Note: the PDK is modified. The flow below ran on IHP SG13G2 with a modified .lib file, in which the cells' delays, pin capacitances and power were randomly rescaled. The results are therefore not those of the original IHP SG13G2. The other PDK files (.lef, .gds, wire RC) are unchanged.

## src/rtl/uart_pkg.sv

```systemverilog
// Shared UART definitions: idle/empty read value and the receive-acknowledge
// FSM state encoding.
package uart_pkg;

  localparam logic [31:0] UartIdle = 32'hFFFF_FFFF;

  typedef enum logic {
    RECEIVE = 1'b0,
    ACK     = 1'b1
  } uart_ack_state_e;

endpackage

```

## src/rtl/sync_fifo.sv

```systemverilog
// Register-array synchronous FIFO with an explicit occupancy counter.
// A push into a full FIFO is accepted only if a pop happens in the same cycle.
module sync_fifo #(
  parameter int Width         = 8,
  parameter int DepthBitWidth = 4
) (
  input  logic                     clk,
  input  logic                     rst,
  input  logic                     push,
  input  logic [Width-1:0]         push_data,
  input  logic                     pop,
  output logic                     push_accept,
  output logic [Width-1:0]         head,
  output logic [DepthBitWidth:0]   count,
  output logic                     empty,
  output logic                     full
);

  localparam int Depth = 1 << DepthBitWidth;
  localparam logic [DepthBitWidth:0] Capacity = {1'b1, {DepthBitWidth{1'b0}}};

  logic [Width-1:0]         mem [Depth];
  logic [DepthBitWidth-1:0] wr_ptr;
  logic [DepthBitWidth-1:0] rd_ptr;
  logic                     pop_fire;

  assign empty       = (count == '0);
  assign full        = (count == Capacity);
  assign pop_fire    = pop & ~empty;
  assign push_accept = push & (~full | pop_fire);
  assign head        = mem[rd_ptr];

  // NOTE: state registers use non-blocking assignments so every flop samples
  // pre-edge values regardless of block ordering.
  always_ff @(posedge clk) begin
    if (rst) begin
      wr_ptr <= '0;
      rd_ptr <= '0;
      count  <= '0;
    end else begin
      if (push_accept) wr_ptr <= wr_ptr + 1'b1;
      if (pop_fire)    rd_ptr <= rd_ptr + 1'b1;
      case ({push_accept, pop_fire})
        2'b10:   count <= count + 1'b1;
        2'b01:   count <= count - 1'b1;
        default: count <= count;
      endcase
    end
  end

  // NOTE: storage is deliberately left out of reset; occupancy tracking makes
  // stale contents unobservable and keeps the array as plain enabled flops.
  always_ff @(posedge clk) begin
    if (push_accept) mem[wr_ptr] <= push_data;
  end

endmodule

```

## src/rtl/uart_rx_fifo.sv

```systemverilog
// Receive buffer between uartrx and the memory-mapped UART-in register:
// acknowledges each received byte, queues it, and counts bytes lost to overrun.
module uart_rx_fifo
  import uart_pkg::*;
#(
  parameter int DepthBitWidth        = 4,
  parameter int OverrunCountBitWidth = 8
) (
  input  logic                            clk,
  input  logic                            rst,
  input  logic [7:0]                      rx_data,
  input  logic                            rx_data_ready,
  output logic                            rx_go,
  input  logic                            read,
  output logic [31:0]                     data_out,
  output logic [DepthBitWidth:0]          count,
  output logic                            empty,
  output logic                            full,
  output logic                            overflow,
  output logic [OverrunCountBitWidth-1:0] overrun_count,
  input  logic                            clear_overflow
);

  uart_ack_state_e state_q, state_d;
  logic            taken_q;
  logic            push_req;
  logic            push_accept;
  logic            drop;
  logic [7:0]      head;

  // NOTE: every signal driven here gets a default first so no path can leave
  // it unassigned and infer a latch.
  always_comb begin
    state_d  = state_q;
    rx_go    = 1'b1;
    push_req = 1'b0;
    case (state_q)
      RECEIVE: begin
        if (rx_data_ready && !taken_q) begin
          push_req = 1'b1;
          state_d  = ACK;
        end
      end
      ACK: begin
        rx_go   = 1'b0;
        state_d = RECEIVE;
      end
      default: state_d = RECEIVE;
    endcase
  end

  // taken_q stops a ready level held past the ACK cycle from being re-captured.
  always_ff @(posedge clk) begin
    if (rst) begin
      state_q <= RECEIVE;
      taken_q <= 1'b0;
    end else begin
      state_q <= state_d;
      if (push_req)            taken_q <= 1'b1;
      else if (!rx_data_ready) taken_q <= 1'b0;
    end
  end

  sync_fifo #(
    .Width         (8),
    .DepthBitWidth (DepthBitWidth)
  ) u_fifo (
    .clk         (clk),
    .rst         (rst),
    .push        (push_req),
    .push_data   (rx_data),
    .pop         (read),
    .push_accept (push_accept),
    .head        (head),
    .count       (count),
    .empty       (empty),
    .full        (full)
  );

  assign drop     = push_req & ~push_accept;
  assign data_out = empty ? UartIdle : {24'h0, head};

  // A drop in the same cycle as clear_overflow restarts the tally at one.
  always_ff @(posedge clk) begin
    if (rst) begin
      overflow      <= 1'b0;
      overrun_count <= '0;
    end else if (drop) begin
      overflow <= 1'b1;
      if (clear_overflow)      overrun_count <= OverrunCountBitWidth'(1);
      else if (!(&overrun_count)) overrun_count <= overrun_count + 1'b1;
    end else if (clear_overflow) begin
      overflow      <= 1'b0;
      overrun_count <= '0;
    end
  end

endmodule

```

## config.mk

```make
export PLATFORM = ihp-sg13g2
export DESIGN_NAME = uart_rx_fifo
export DESIGN_NICKNAME = d
export VERILOG_FILES = /design/src/rtl/uart_pkg.sv /design/src/rtl/sync_fifo.sv /design/src/rtl/uart_rx_fifo.sv
export SDC_FILE = /design/constraint.sdc
export NUM_CORES = 1
export LEC_CHECK = 0
export BUFFER_PORTS_ARGS = -buffer_cell sg13g2_buf_2
export CORE_MARGIN = 20
export CORE_UTILIZATION = 64
export CTS_BUF_LIST = sg13g2_buf_8 sg13g2_buf_16
export CTS_CLUSTER_DIAMETER = 50
export DETAILED_ROUTE_END_ITERATION = 12
export GPL_ROUTABILITY_DRIVEN = 1
export GPL_TIMING_DRIVEN = 0
export LIB_FILES = /design/modified/sg13g2_stdcell_typ_1p20V_25C.lib
export PLACE_DENSITY_LB_ADDON = 0.1
export SYNTH_ARGS = -nofsm -noshare
export SYNTH_HDL_FRONTEND = slang
export SYNTH_SLANG_ARGS = --single-unit
```

## constraint.sdc

```tcl
create_clock -name clk -period 2.65 [get_ports clk]
set_input_delay 0.53 -clock clk [delete_from_list [all_inputs] [get_ports clk]]
set_output_delay 0.53 -clock clk [all_outputs]
set_load 0.01 [all_outputs]
```

## ihp-sg13g2_excerpts/config.mk

```make
# From ihp-sg13g2/config.mk (excerpt)
# A value set with ?= is a default, which the design's own settings replace.
export DONT_USE_CELLS += \
sg13g2_lgcp_1 \
sg13g2_sighold \
sg13g2_slgcp_1 \
sg13g2_dfrbp_2
export IO_PLACER_V ?= Metal2
export IO_PLACER_H ?= Metal3
export CORE_MARGIN ?= 17.5
export PLACE_DENSITY ?= 0.65
export MIN_ROUTING_LAYER    ?= Metal2
export MAX_ROUTING_LAYER    ?= Metal5
```

## ihp-sg13g2_excerpts/tech.lef

```lef
# From ihp-sg13g2/lef/sg13g2_tech.lef (excerpt)
LAYER Metal1
  TYPE ROUTING ;
  DIRECTION HORIZONTAL ;
  PITCH 0.42 ;
  WIDTH 0.16 ;
END Metal1
LAYER Metal2
  TYPE ROUTING ;
  DIRECTION VERTICAL ;
  PITCH 0.48 ;
  WIDTH 0.20 ;
END Metal2
LAYER Metal3
  TYPE ROUTING ;
  DIRECTION HORIZONTAL ;
  PITCH 0.42 ;
  WIDTH 0.20 ;
END Metal3
LAYER Metal4
  TYPE ROUTING ;
  DIRECTION VERTICAL ;
  PITCH 0.48 ;
  WIDTH 0.20 ;
END Metal4
LAYER Metal5
  TYPE ROUTING ;
  DIRECTION HORIZONTAL ;
  PITCH 0.42 ;
  WIDTH 0.20 ;
END Metal5
# From ihp-sg13g2/lef/sg13g2_stdcell.lef (excerpt)
SITE CoreSite
  CLASS CORE ;
  SIZE 0.48 BY 3.78 ;
END CoreSite
```

## ihp-sg13g2_excerpts/setRC.tcl

```tcl
# From ihp-sg13g2/setRC.tcl (excerpt)
# Resistance in kohm and capacitance in pF, per um of wire. Final timing uses extracted values instead.
set_layer_rc -layer Metal2 -resistance 2.53519E-03 -capacitance 1.69121E-04
set_layer_rc -layer Metal3 -resistance 1.54329E-03 -capacitance 1.82832E-04
set_layer_rc -layer Metal4 -resistance 6.31424E-04 -capacitance 1.66454E-04
set_layer_rc -layer Metal5 -resistance 6.84051E-04 -capacitance 8.57431E-05
set_wire_rc -signal -resistance 2.07259E-03 -capacitance 1.73072E-04
set_wire_rc -clock -resistance 2.48603E-03 -capacitance 1.44812E-04
```

## ihp-sg13g2_excerpts/modified/cells.lib

```liberty
/* modified .lib: these are not the original PDK's values */
/* An excerpt, not the whole library; the values are the modified ones that the flow read. It holds,
   for a selection of cell families, the type with the most total area after synthesis. It also
   covers part of the worst setup path after synthesis. Some of that path's arcs have their delay
   table, with only the index points near the path's slews and loads. The other tables are samples,
   cut to their first index points. Other cells, attributes and tables are omitted. */
/* /design/modified/sg13g2_stdcell_typ_1p20V_25C.lib (modified) */
library (sg13g2_stdcell_typ_1p20V_25C) {
  delay_model : table_lookup;
  capacitive_load_unit (1,pf);
  leakage_power_unit : "1pW";
  time_unit : "1ns";
  voltage_unit : "1V";
  input_threshold_pct_fall : 50;
  input_threshold_pct_rise : 50;
  nom_voltage : 1.2;
  output_threshold_pct_fall : 50;
  output_threshold_pct_rise : 50;
  slew_lower_threshold_pct_fall : 20;
  slew_lower_threshold_pct_rise : 20;
  slew_upper_threshold_pct_fall : 80;
  slew_upper_threshold_pct_rise : 80;
  power_lut_template (POWER_7x7ds1) {
    variable_1 : input_transition_time;
    variable_2 : total_output_net_capacitance;
  }
  lu_table_template (TIMING_DELAY_7x7ds1) {
    variable_1 : input_net_transition;
    variable_2 : total_output_net_capacitance;
  }
  power_lut_template (passive_POWER_7x1ds1) {
    variable_1 : input_transition_time;
  }
  cell (sg13g2_a221oi_1) {
    area : 14.5152;
    cell_leakage_power : 266.777;
    pin (Y) {
      direction : "output";
      function : "!((A1*A2)+(B1*B2)+C1)";
      timing () {
        related_pin : "A1";
        timing_sense : negative_unate;
        timing_type : combinational;
        cell_rise (TIMING_DELAY_7x7ds1) {
          index_1 ("0.0186, 0.0966");
          index_2 ("0.001, 0.0234, 0.039");
          values ( \
            "0.102518, 0.295056, 0.427124", \
            "0.129732, 0.324288, 0.456684" \
          );
        }
      }
    }
    pin (A1) {
      direction : "input";
      capacitance : 0.00314454;
      rise_capacitance : 0.00311773;
      fall_capacitance : 0.00317136;
    }
    pin (A2) {
      direction : "input";
      capacitance : 0.00318262;
      rise_capacitance : 0.00323381;
      fall_capacitance : 0.00313144;
    }
    pin (B1) {
      direction : "input";
      capacitance : 0.0031;
      rise_capacitance : 0.00309118;
      fall_capacitance : 0.00310882;
    }
    pin (B2) {
      direction : "input";
      capacitance : 0.00320183;
      rise_capacitance : 0.00327036;
      fall_capacitance : 0.0031333;
    }
    pin (C1) {
      direction : "input";
      capacitance : 0.00302725;
      rise_capacitance : 0.00310937;
      fall_capacitance : 0.00294514;
    }
  }
  cell (sg13g2_and2_1) {
    area : 9.072;
    cell_leakage_power : 161.004;
    pin (X) {
      direction : "output";
      function : "(A*B)";
      timing () {
        related_pin : "A";
        timing_sense : positive_unate;
        timing_type : combinational;
        cell_rise (TIMING_DELAY_7x7ds1) {
          index_1 ("0.0186, 0.0966, 0.174");
          index_2 ("0.001, 0.0234");
          values ( \
            "0.0908276, 0.185062", \
            "0.134927, 0.230496", \
            "0.163867, 0.260567" \
          );
        }
      }
    }
    pin (A) {
      direction : "input";
      capacitance : 0.00211032;
      rise_capacitance : 0.00211183;
      fall_capacitance : 0.00210881;
    }
    pin (B) {
      direction : "input";
      capacitance : 0.00210498;
      rise_capacitance : 0.00214928;
      fall_capacitance : 0.00206067;
    }
  }
  cell (sg13g2_buf_1) {
    area : 7.2576;
    cell_leakage_power : 123.555;
    pin (X) {
      direction : "output";
      function : "A";
      timing () {
        related_pin : "A";
        timing_sense : positive_unate;
        timing_type : combinational;
        cell_rise (TIMING_DELAY_7x7ds1) {
          index_1 ("0.174, 0.3294, 0.6408");
          index_2 ("0.001, 0.0234");
          values ( \
            "0.149455, 0.245922", \
            "0.191388, 0.291894", \
            "0.247761, 0.358572" \
          );
        }
        cell_fall (TIMING_DELAY_7x7ds1) {
          index_1 ("0.0186, 0.0966, 0.174");
          index_2 ("0.0234, 0.039, 0.0648");
          values ( \
            "0.155363, 0.205595, 0.288242", \
            "0.204676, 0.255002, 0.337716", \
            "0.235388, 0.285872, 0.368806" \
          );
        }
      }
      internal_power () {
        related_pin : "A";
        rise_power (POWER_7x7ds1) {
          index_1 ("0.0186, 0.0966");
          index_2 ("0.001, 0.0234, 0.039");
          values ( \
            "0.00508583, 0.00545073, 0.00544136", \
            "0.00484431, 0.00514341, 0.00521176" \
          );
        }
      }
    }
    pin (A) {
      direction : "input";
      capacitance : 0.00219549;
      rise_capacitance : 0.00222395;
      fall_capacitance : 0.00216703;
    }
  }
  cell (sg13g2_dfrbpq_1) {
    area : 48.9888;
    cell_leakage_power : 556.462;
    pin (Q) {
      direction : "output";
      function : "IQ";
      timing () {
        related_pin : "CLK";
        timing_sense : non_unate;
        timing_type : rising_edge;
        cell_fall (TIMING_DELAY_7x7ds1) {
          index_1 ("0.0186, 0.0966");
          index_2 ("0.001, 0.0234");
          values ( \
            "0.171256, 0.232121", \
            "0.213002, 0.274007" \
          );
        }
      }
    }
    pin (CLK) {
      direction : "input";
      capacitance : 0.00271429;
      rise_capacitance : 0.00290996;
      fall_capacitance : 0.002486;
      internal_power () {
        rise_power (passive_POWER_7x1ds1) {
          index_1 ("0.0186, 0.0966, 0.174");
          values ( \
            "0.00894791, 0.00863501, 0.00865639" \
          );
        }
      }
    }
    pin (D) {
      direction : "input";
      capacitance : 0.00139123;
      rise_capacitance : 0.00138134;
      fall_capacitance : 0.00140113;
    }
    pin (RESET_B) {
      direction : "input";
      capacitance : 0.00498493;
      rise_capacitance : 0.00499466;
      fall_capacitance : 0.00497681;
    }
    ff (IQ,IQN) {
      clear : "RESET_B'";
      clocked_on : "CLK";
      next_state : "D";
    }
  }
  cell (sg13g2_inv_1) {
    area : 5.4432;
    cell_leakage_power : 132.937;
    pin (Y) {
      direction : "output";
      function : "!(A)";
      timing () {
        related_pin : "A";
        timing_sense : negative_unate;
        timing_type : combinational;
        cell_rise (TIMING_DELAY_7x7ds1) {
          index_1 ("0.0966, 0.174");
          index_2 ("0.039, 0.0648");
          values ( \
            "0.198193, 0.280544", \
            "0.242923, 0.328846" \
          );
        }
      }
    }
    pin (A) {
      direction : "input";
      capacitance : 0.00289612;
      rise_capacitance : 0.00294839;
      fall_capacitance : 0.00284387;
    }
  }
  cell (sg13g2_mux2_1) {
    area : 18.144;
    cell_leakage_power : 433.557;
    pin (X) {
      direction : "output";
      function : "(!S*A0)+(S*A1)";
      timing () {
        related_pin : "A0";
        timing_sense : positive_unate;
        timing_type : combinational;
        cell_rise (TIMING_DELAY_7x7ds1) {
          index_1 ("0.0186, 0.0966, 0.174");
          index_2 ("0.001, 0.0234");
          values ( \
            "0.115088, 0.217964", \
            "0.166823, 0.270183", \
            "0.202027, 0.306689" \
          );
        }
      }
      internal_power () {
        related_pin : "S";
        rise_power (POWER_7x7ds1) {
          index_1 ("0.0186, 0.0966, 0.174");
          index_2 ("0.001, 0.0234");
          values ( \
            "0.0104383, 0.010876", \
            "0.0103332, 0.0107487", \
            "0.0102974, 0.0106314" \
          );
        }
      }
    }
    pin (A0) {
      direction : "input";
      capacitance : 0.00328105;
      rise_capacitance : 0.00333115;
      fall_capacitance : 0.00323093;
    }
    pin (A1) {
      direction : "input";
      capacitance : 0.00340384;
      rise_capacitance : 0.00345374;
      fall_capacitance : 0.00335394;
    }
    pin (S) {
      direction : "input";
      capacitance : 0.00595937;
      rise_capacitance : 0.00601398;
      fall_capacitance : 0.00590476;
    }
  }
  cell (sg13g2_nand2_1) {
    area : 7.2576;
    cell_leakage_power : 126.743;
    pin (Y) {
      direction : "output";
      function : "!(A*B)";
      timing () {
        related_pin : "B";
        timing_sense : negative_unate;
        timing_type : combinational;
        cell_fall (TIMING_DELAY_7x7ds1) {
          index_1 ("0.174, 0.3294");
          index_2 ("0.001, 0.0234, 0.039");
          values ( \
            "0.0643549, 0.170832, 0.229682", \
            "0.0803298, 0.2154, 0.281614" \
          );
        }
      }
    }
    pin (A) {
      direction : "input";
      capacitance : 0.00357855;
      rise_capacitance : 0.00363027;
      fall_capacitance : 0.00352683;
    }
    pin (B) {
      direction : "input";
      capacitance : 0.00369287;
      rise_capacitance : 0.00383908;
      fall_capacitance : 0.00354665;
    }
  }
  cell (sg13g2_nor2_1) {
    area : 7.2576;
    cell_leakage_power : 97.0205;
    pin (Y) {
      direction : "output";
      function : "!(A+B)";
    }
    pin (A) {
      direction : "input";
      capacitance : 0.00261498;
      rise_capacitance : 0.00259047;
      fall_capacitance : 0.00263949;
    }
    pin (B) {
      direction : "input";
      capacitance : 0.00251039;
      rise_capacitance : 0.00257378;
      fall_capacitance : 0.00244699;
    }
  }
  cell (sg13g2_nor4_2) {
    area : 21.7728;
    pin (Y) {
      direction : "output";
      function : "!(A+B+C+D)";
      timing () {
        related_pin : "A";
        timing_sense : negative_unate;
        timing_type : combinational;
        cell_rise (TIMING_DELAY_7x7ds1) {
          index_1 ("0.0186, 0.0966");
          index_2 ("0.001, 0.0468");
          values ( \
            "0.10898, 0.378392", \
            "0.133927, 0.403878" \
          );
        }
      }
    }
    pin (A) {
      direction : "input";
      capacitance : 0.00495264;
      rise_capacitance : 0.00489542;
      fall_capacitance : 0.00500984;
    }
    pin (B) {
      direction : "input";
      capacitance : 0.00491676;
      rise_capacitance : 0.00490184;
      fall_capacitance : 0.00493167;
    }
    pin (C) {
      direction : "input";
      capacitance : 0.00487797;
      rise_capacitance : 0.00490213;
      fall_capacitance : 0.00485381;
    }
    pin (D) {
      direction : "input";
      capacitance : 0.00475921;
      rise_capacitance : 0.00491806;
      fall_capacitance : 0.00460036;
    }
  }
  cell (sg13g2_o21ai_1) {
    area : 9.072;
    cell_leakage_power : 151.968;
    pin (Y) {
      direction : "output";
      function : "!((A1+A2)*B1)";
      timing () {
        related_pin : "A1";
        timing_sense : negative_unate;
        timing_type : combinational;
        cell_rise (TIMING_DELAY_7x7ds1) {
          index_1 ("0.0186, 0.0966, 0.174");
          index_2 ("0.001, 0.0234, 0.039");
          values ( \
            "0.0675099, 0.225863, 0.334294", \
            "0.0963018, 0.258592, 0.367309", \
            "0.115023, 0.286603, 0.395717" \
          );
        }
      }
    }
    pin (A1) {
      direction : "input";
      capacitance : 0.00340527;
      rise_capacitance : 0.00349882;
      fall_capacitance : 0.00331171;
    }
    pin (A2) {
      direction : "input";
      capacitance : 0.00337401;
      rise_capacitance : 0.00356282;
      fall_capacitance : 0.0031852;
    }
    pin (B1) {
      direction : "input";
      capacitance : 0.00324173;
      rise_capacitance : 0.00333262;
      fall_capacitance : 0.00315084;
    }
  }
  cell (sg13g2_or2_1) {
    area : 9.072;
    cell_leakage_power : 260.812;
    pin (X) {
      direction : "output";
      function : "(A+B)";
      timing () {
        related_pin : "A";
        timing_sense : positive_unate;
        timing_type : combinational;
        cell_rise (TIMING_DELAY_7x7ds1) {
          index_1 ("0.0186, 0.0966, 0.174");
          index_2 ("0.001, 0.0234");
          values ( \
            "0.064258, 0.139469", \
            "0.106625, 0.182432", \
            "0.133947, 0.210745" \
          );
        }
      }
    }
    pin (A) {
      direction : "input";
      capacitance : 0.00219719;
      rise_capacitance : 0.00218878;
      fall_capacitance : 0.00220559;
    }
    pin (B) {
      direction : "input";
      capacitance : 0.00204444;
      rise_capacitance : 0.00209057;
      fall_capacitance : 0.00199829;
    }
  }
  cell (sg13g2_tiehi) {
    area : 7.2576;
    cell_leakage_power : 111.487;
    pin (L_HI) {
      direction : "output";
      function : "1";
    }
  }
  cell (sg13g2_xnor2_1) {
    area : 14.5152;
    cell_leakage_power : 358.371;
    pin (Y) {
      direction : "output";
      function : "!(A^B)";
      timing () {
        related_pin : "A";
        timing_sense : non_unate;
        timing_type : combinational;
        cell_rise (TIMING_DELAY_7x7ds1) {
          index_1 ("0.0186, 0.0966, 0.174");
          index_2 ("0.001, 0.0234, 0.039");
          values ( \
            "0.0516763, 0.177094, 0.26253", \
            "0.0778409, 0.207654, 0.293435", \
            "0.0940948, 0.234049, 0.320571" \
          );
        }
      }
    }
    pin (A) {
      direction : "input";
      capacitance : 0.00528448;
      rise_capacitance : 0.00531568;
      fall_capacitance : 0.00525328;
    }
    pin (B) {
      direction : "input";
      capacitance : 0.00478301;
      rise_capacitance : 0.00480303;
      fall_capacitance : 0.00476299;
    }
  }
}
```

(results with the modified .lib)
---- Word-level counts from Yosys, hierarchy flattened ----
Memory sizes are Yosys's and may differ from the RTL's. A register that Yosys moved wholly into a read port is not among the register bits.
Index checks and enable logic that the tools add are counted.
storage, ports and cells
  output and inout port bits .............. 49
  memory bits (writable) .................. 128
  input port bits ......................... 13
  memories kept ........................... 1
  logic and storage cells ................. 51
  flip-flop bits (word level) ............. 24
memory list
  memory      depth  width  rd ports  clocked after Yosys merged registers in  wr ports  line             source
  u_fifo.mem  16     8      1         1                                        1         sync_fifo.sv:22  logic [Width-1:0] mem [Depth];
cells by class
  bitwise logic cells ..................... 8
  equal/unequal tests ..................... 5
  reductions and logical operators ........ 7
  add/sub/neg operators ................... 5
  multiplexer cells ....................... 18
operators with widths
  cell                   number
  $mux W32               1
  $mux W8                4
  $pmux W5 S2            1
  $mux W1                9
  $add A4 B1 Y4 const B  2
  $add A8 B1 Y8 const B  1
  $mux W4                2
  $reduce_and A8 Y1      1
  $add A5 B1 Y5 const B  1
  $eq A5 B5 Y1 const B   1
  $logic_not A5 Y1       1
  $sub A5 B1 Y5 const B  1
  $not A1 Y1             4
  $reduce_bool A2 Y1     2
  $and A1 B1 Y1          3
  $eq A2 B1 Y1 const B   1
  $eq A2 B2 Y1 const B   1
  $ne A2 B1 Y1 const B   1
  $ne A2 B2 Y1 const B   1
  $pmux W1 S2            1
  $reduce_and A2 Y1      1
  $logic_and A1 B1 Y1    1
  $logic_not A1 Y1       1
  $or A1 B1 Y1           1

---- Longest topological paths before layout ----
  word-level depth ........................ 9
  mapped depth ............................ 7
  depth with buffers taken out ............ 5

---- Hierarchy ----
From an unflattened synthesis, not the netlist that was laid out.
second synthesis, totals
  cell total of the unflattened synthesis .. 553
  area total of the unflattened synthesis .. 13822.0 sq um
modules (own cells, without submodules)
  module        area an instance (sq um)  times used  seq. area each (sq um)  cells an instance
  sync_fifo     12566.4                   1           7103.4                  460
  uart_rx_fifo  1255.6                    1           538.9                   93

---- Least setup slack after synthesis ----
No wires, ideal clock.
  path type ............................... reg2out
  from .................................... register u_fifo.count[0]
  to ...................................... output data_out[10]
  setup slack ............................. 642 ps
  arrival ................................. 1478 ps
  required time ........................... 2120 ps
  buffers on the path ..................... 3
  stages on the path, launching flop included .. 7
  path through ............................ dfrbpq_1 -> buf_8 -> nor4_2 -> nand2_1 -> buf_1 -> inv_1 -> buf_1
on the way
  longest elaborated chain between the ends .. 2
ends and longest elaborated chain
  what                      line                source
  start: declaration        sync_fifo.sv:14     output logic [DepthBitWidth:0] count,
  start signal: assignment  sync_fifo.sv:44     2'b10: count <= count + 1'b1;
  start signal: assignment  sync_fifo.sv:45     2'b01: count <= count - 1'b1;
  start signal: assignment  sync_fifo.sv:46     default: count <= count;
  $logic_not A5 Y1          sync_fifo.sv:27     assign empty = (count == '0);
  net empty                 uart_rx_fifo.sv:17  output logic empty,
  $mux W32                  uart_rx_fifo.sv:81  assign data_out = empty ? UartIdle : {24'h0, head};
  end: declaration          uart_rx_fifo.sv:15  output logic [31:0] data_out,
The timed path passes the listed nets, and every way through them passes these cells.

---- Cells and area after synthesis, for the excerpt's cell types ----
cells by type
  cell              number  area of all instances (sq um)
  dfrbpq_1          156     7642.3
  mux2_1            139     2522.0
  buf_1             52      377.4
  nor2_1            36      261.3
  a221oi_1          9       130.6
  xnor2_1           9       130.6
  nand2_1           16      116.1
  o21ai_1           10      90.7
  inv_1             12      65.3
  and2_1            5       45.4
  nor4_2            1       21.8
  or2_1             2       18.1
  tiehi             1       7.3
  other types (21)  146     2382.0
  total             594     13810.9

---- Worst setup path after synthesis, arc by arc ----
No wires, ideal clock.
launch
  path type ............................... reg2out
  clock arrival at the launching flip-flop .. 0.0000 ns
arcs
  cell      pins      edges         slew at the input (ns)  load (pF)  arc delay (ns)
  dfrbpq_1  CLK to Q  rise to fall  0.0000                  0.0182     0.2079
  buf_8     A to X    fall to fall  0.0707                  0.0227     0.1377
  nor4_2    A to Y    fall to rise  0.0372                  0.0211     0.2334
  nand2_1   B to Y    rise to fall  0.2341                  0.0129     0.1329
  buf_1     A to X    fall to fall  0.0944                  0.0316     0.2299
  inv_1     A to Y    fall to rise  0.1510                  0.0634     0.3098
  buf_1     A to X    rise to rise  0.3095                  0.0100     0.2262
end of the path
  arrival ................................. 1.4778 ns
  required time ........................... 2.1200 ns
  setup slack ............................. 0.6422 ns

(results with the modified .lib)
==> run metrics <==
largest net degree at the start of global routing 17; Critical Path RT 2120 ps; Cell variety after synth 34; Tcrit/Tclk final 96.1%; Overall Power 0.00715 W; Yosys top cell area share 55.3%; FF-to-FF Start taken_q$_SDFFE_PP0P_; highest ir drop seen on vdd 3.73 mV; mean number of vias per cell 5.99; failing checks max-fanout violations; CP endpoint data_out[4]; crit path buf inv count 3; skew final 18.8 ps; H-tree Lvls 5; P_sw 0.00179 W; min-delay src clear_overflow; fin util 83.1%; Final Hold Fails 0; Seq/Total Area, Yosys 55.3%; register bit total from synthesis 156; Worst Path Arrival 2020 ps; yosys warns 1; setup_tns 0 ps; initial antenna violation count 0; Hold Path Class in2reg; die area 0.0349 mm2; average wire per standard cell 32.0 um; detailed router's first-iteration violation count 352; final setup fails 0; max-fanout violation count 1; Pre-Repair DR Iteration Count 4; Final ANT Viol Nets 0; diode count 0; Tmin final 2550 ps; # IOs 62; syn_area_per_cell 23.3 um2; crit end category output pin; worst hold slack 213 ps; P_int 0.00536 W; crit path max fanout 8; Mapped Cells 594; Num CTS Buffers 49; Synth top cells by count dfrbpq_1 (156), mux2_1 (139), buf_1 (52), nor2_1 (36), mux4_1 (24); Clk Latency, worst-skew pair 570 ps; most common cell in the synthesized netlist dfrbpq_1; CTS Hold Bufs 0; Worst R2R Path Depth 8; CP max-delay cell mux4_1; Tap Cells 0; Max Cap Viol 0; Die H 187 um; num rows 38; Worst Tran Pin Value 404 ps; Final nets 896; CTS tree built; upper clock frequency limit 393 MHz; Bufs on Longest Clock Path 3; Remaining DRCs 0; Flop pwr share 41.0%; Rel. slew slack 83.9%; via count 5298; gr ovfl total 0; IO Port Bufs 52; Comb pwr share 25.3%; vias in the first global route 5455; DP Wirelength 19.3 mm; Area Growth Syn to Fin 26.6%; Sw Ratio 25.0%; first-pass GRT wire length 41.1 mm; crit-path leading delay family buffers and inverters; total wire length 28.3 mm; Synth area leader dfrbpq_1; Pleak 568 nW; flop2flop setup slack 720 ps; Clk pwr share 33.7%; crit-path most repeated cell buf_8; CTS sink count 156; final worst slack 104 ps; outcome finished, violations left; layout cell share with drive strength beyond 1 17.4%; gr usage total 10.7%; Initial Util 65.7%; CTS root buffer buf_8; critical path depth in cells 6; crit path kind reg2out; RSZ-0062 raised after global routing yes; top_reg_cell synth dfrbpq_1; max-slew violations 0; die width 187 um; clk slew on worst S/H paths 40 ps; GP Congestion 0.474; critical path cell sequence buf_8 -> buf_8 -> mux4_1 -> a221oi_1 -> nand2_1 -> buf_2; R2R Path End u_fifo.mem[0][6]$_DFFE_PP_; Core Area 0.0210 mm2; dpl ws -485 ps; Area contributors post-synth dfrbpq_1 (55%), mux2_1 (18%), mux4_1 (6.6%), buf_1 (2.7%), buf_8 (2.6%); max incr delay on CP 370 ps; final-layout fill cell count 701; Cell Area, Synth 0.0138 mm2; startpoint types flip-flop; Cell Pwr Density 409 mW/mm2
area by class of cell:
cell class / instances / area, um2 / share of cell area (%)
Tie cell: 156 / 1130 / 6.48
Clock inverter: 4 / 21.8 / 0.125
Clock buffer: 49 / 1500 / 8.60
Timing Repair Buffer: 85 / 902 / 5.16
Buffer: 80 / 1010 / 5.76
Sequential cell: 156 / 7640 / 43.7
Inverter: 12 / 65.3 / 0.374
Multi-Input combinational cell: 343 / 5210 / 29.8
worst min path at each step:
stage / endpoint / cells after the start
floorplan: taken_q$_SDFFE_PP0P_ / 2
global placement: overflow$_SDFFE_PP0P_ / 2
detailed placement: overflow$_SDFFE_PP0P_ / 2
CTS: overflow$_SDFFE_PP0P_ / 3
global route: overflow$_SDFFE_PP0P_ / 3
finish: overflow$_SDFFE_PP0P_ / 3
power by group through the flow:
stage          Combinational (W)  Sequential (W)  Clock, W
2_1_floorplan            0.00104         0.00293         0
3_3_place_gp             0.00156         0.00294         0
3_5_place_dp             0.00167         0.00296         0
4_1_cts                  0.00176         0.00293   0.00240
5_1_grt                  0.00195         0.00295   0.00252
6_report                 0.00181         0.00294   0.00241
kinds of logic after synthesis:
group	Yosys count	synth area share (%)
other	1	0.0525
AND/OR/NAND/NOR	124	7.97
buffers and inverters	94	6.99
multiplexers	163	24.9
XOR/XNOR	16	1.68
AO/OA/AOI/OAI	40	3.09
flip-flops	156	55.3
layer usage:
metal   share of wire (%)  wire length, um  global-route usage (%)
Metal3                 43            12200                    16.8
Metal5              0.099               28                       0
Metal4                2.9              823                  0.0780
Metal2                 54            15200                    27.2
metrics by stage:
step | cells | cell area (um2)
6_report | 885 | 17500
5_1_grt | 885 | 17500
4_1_cts | 884 | 17400
3_5_place_dp | 830 | 15600
3_3_place_gp | 801 | 15400
2_1_floorplan | 749 | 14900
worst min-delay path: cells and delay by family:
family / cells / cell delay [ps]
AOI/OAI and AO/OA: 1 / 50
buffers and inverters: 1 / 90
and+or+nand+nor: 1 / 70
flip-flops by register name, summed over array words and instances (netlist names), named ones only:
| register | flops |
|---|---|
| overflow | 1 |
| overrun_count | 8 |
| state_q | 1 |
| taken_q | 1 |
| u_fifo.count | 5 |
| u_fifo.mem | 128 |
| u_fifo.rd_ptr | 4 |
| u_fifo.wr_ptr | 4 |
cell usage in the layout (no fill, tap or decap), drive strengths merged:
cell type,synthesis,routed
a21oi,13,13
a221oi,9,9
a22oi,8,8
and2,5,5
and3,1,1
and4,1,1
buf,82,214
dfrbpq,156,156
inv,12,16
mux2,139,139
mux4,24,24
nand2,18,18
nand2b,5,5
nand3,4,4
nand3b,1,1
nand4,10,10
nor2,37,37
nor2b,17,17
nor3,15,15
nor4,5,5
o21ai,10,10
or2,2,2
or3,2,2
or4,1,1
tiehi,1,156
xnor2,9,9
xor2,7,7
timing repair:
action | 4_1_cts | 5_1_grt
cloned | 0 | 0
setup buffers | 3 | 1
setup endpoints to repair | 33 | 20
gates resized for setup | 40 | 8
pin swaps | 2 | 0
Note: power is estimated with default switching activity, not from simulation.
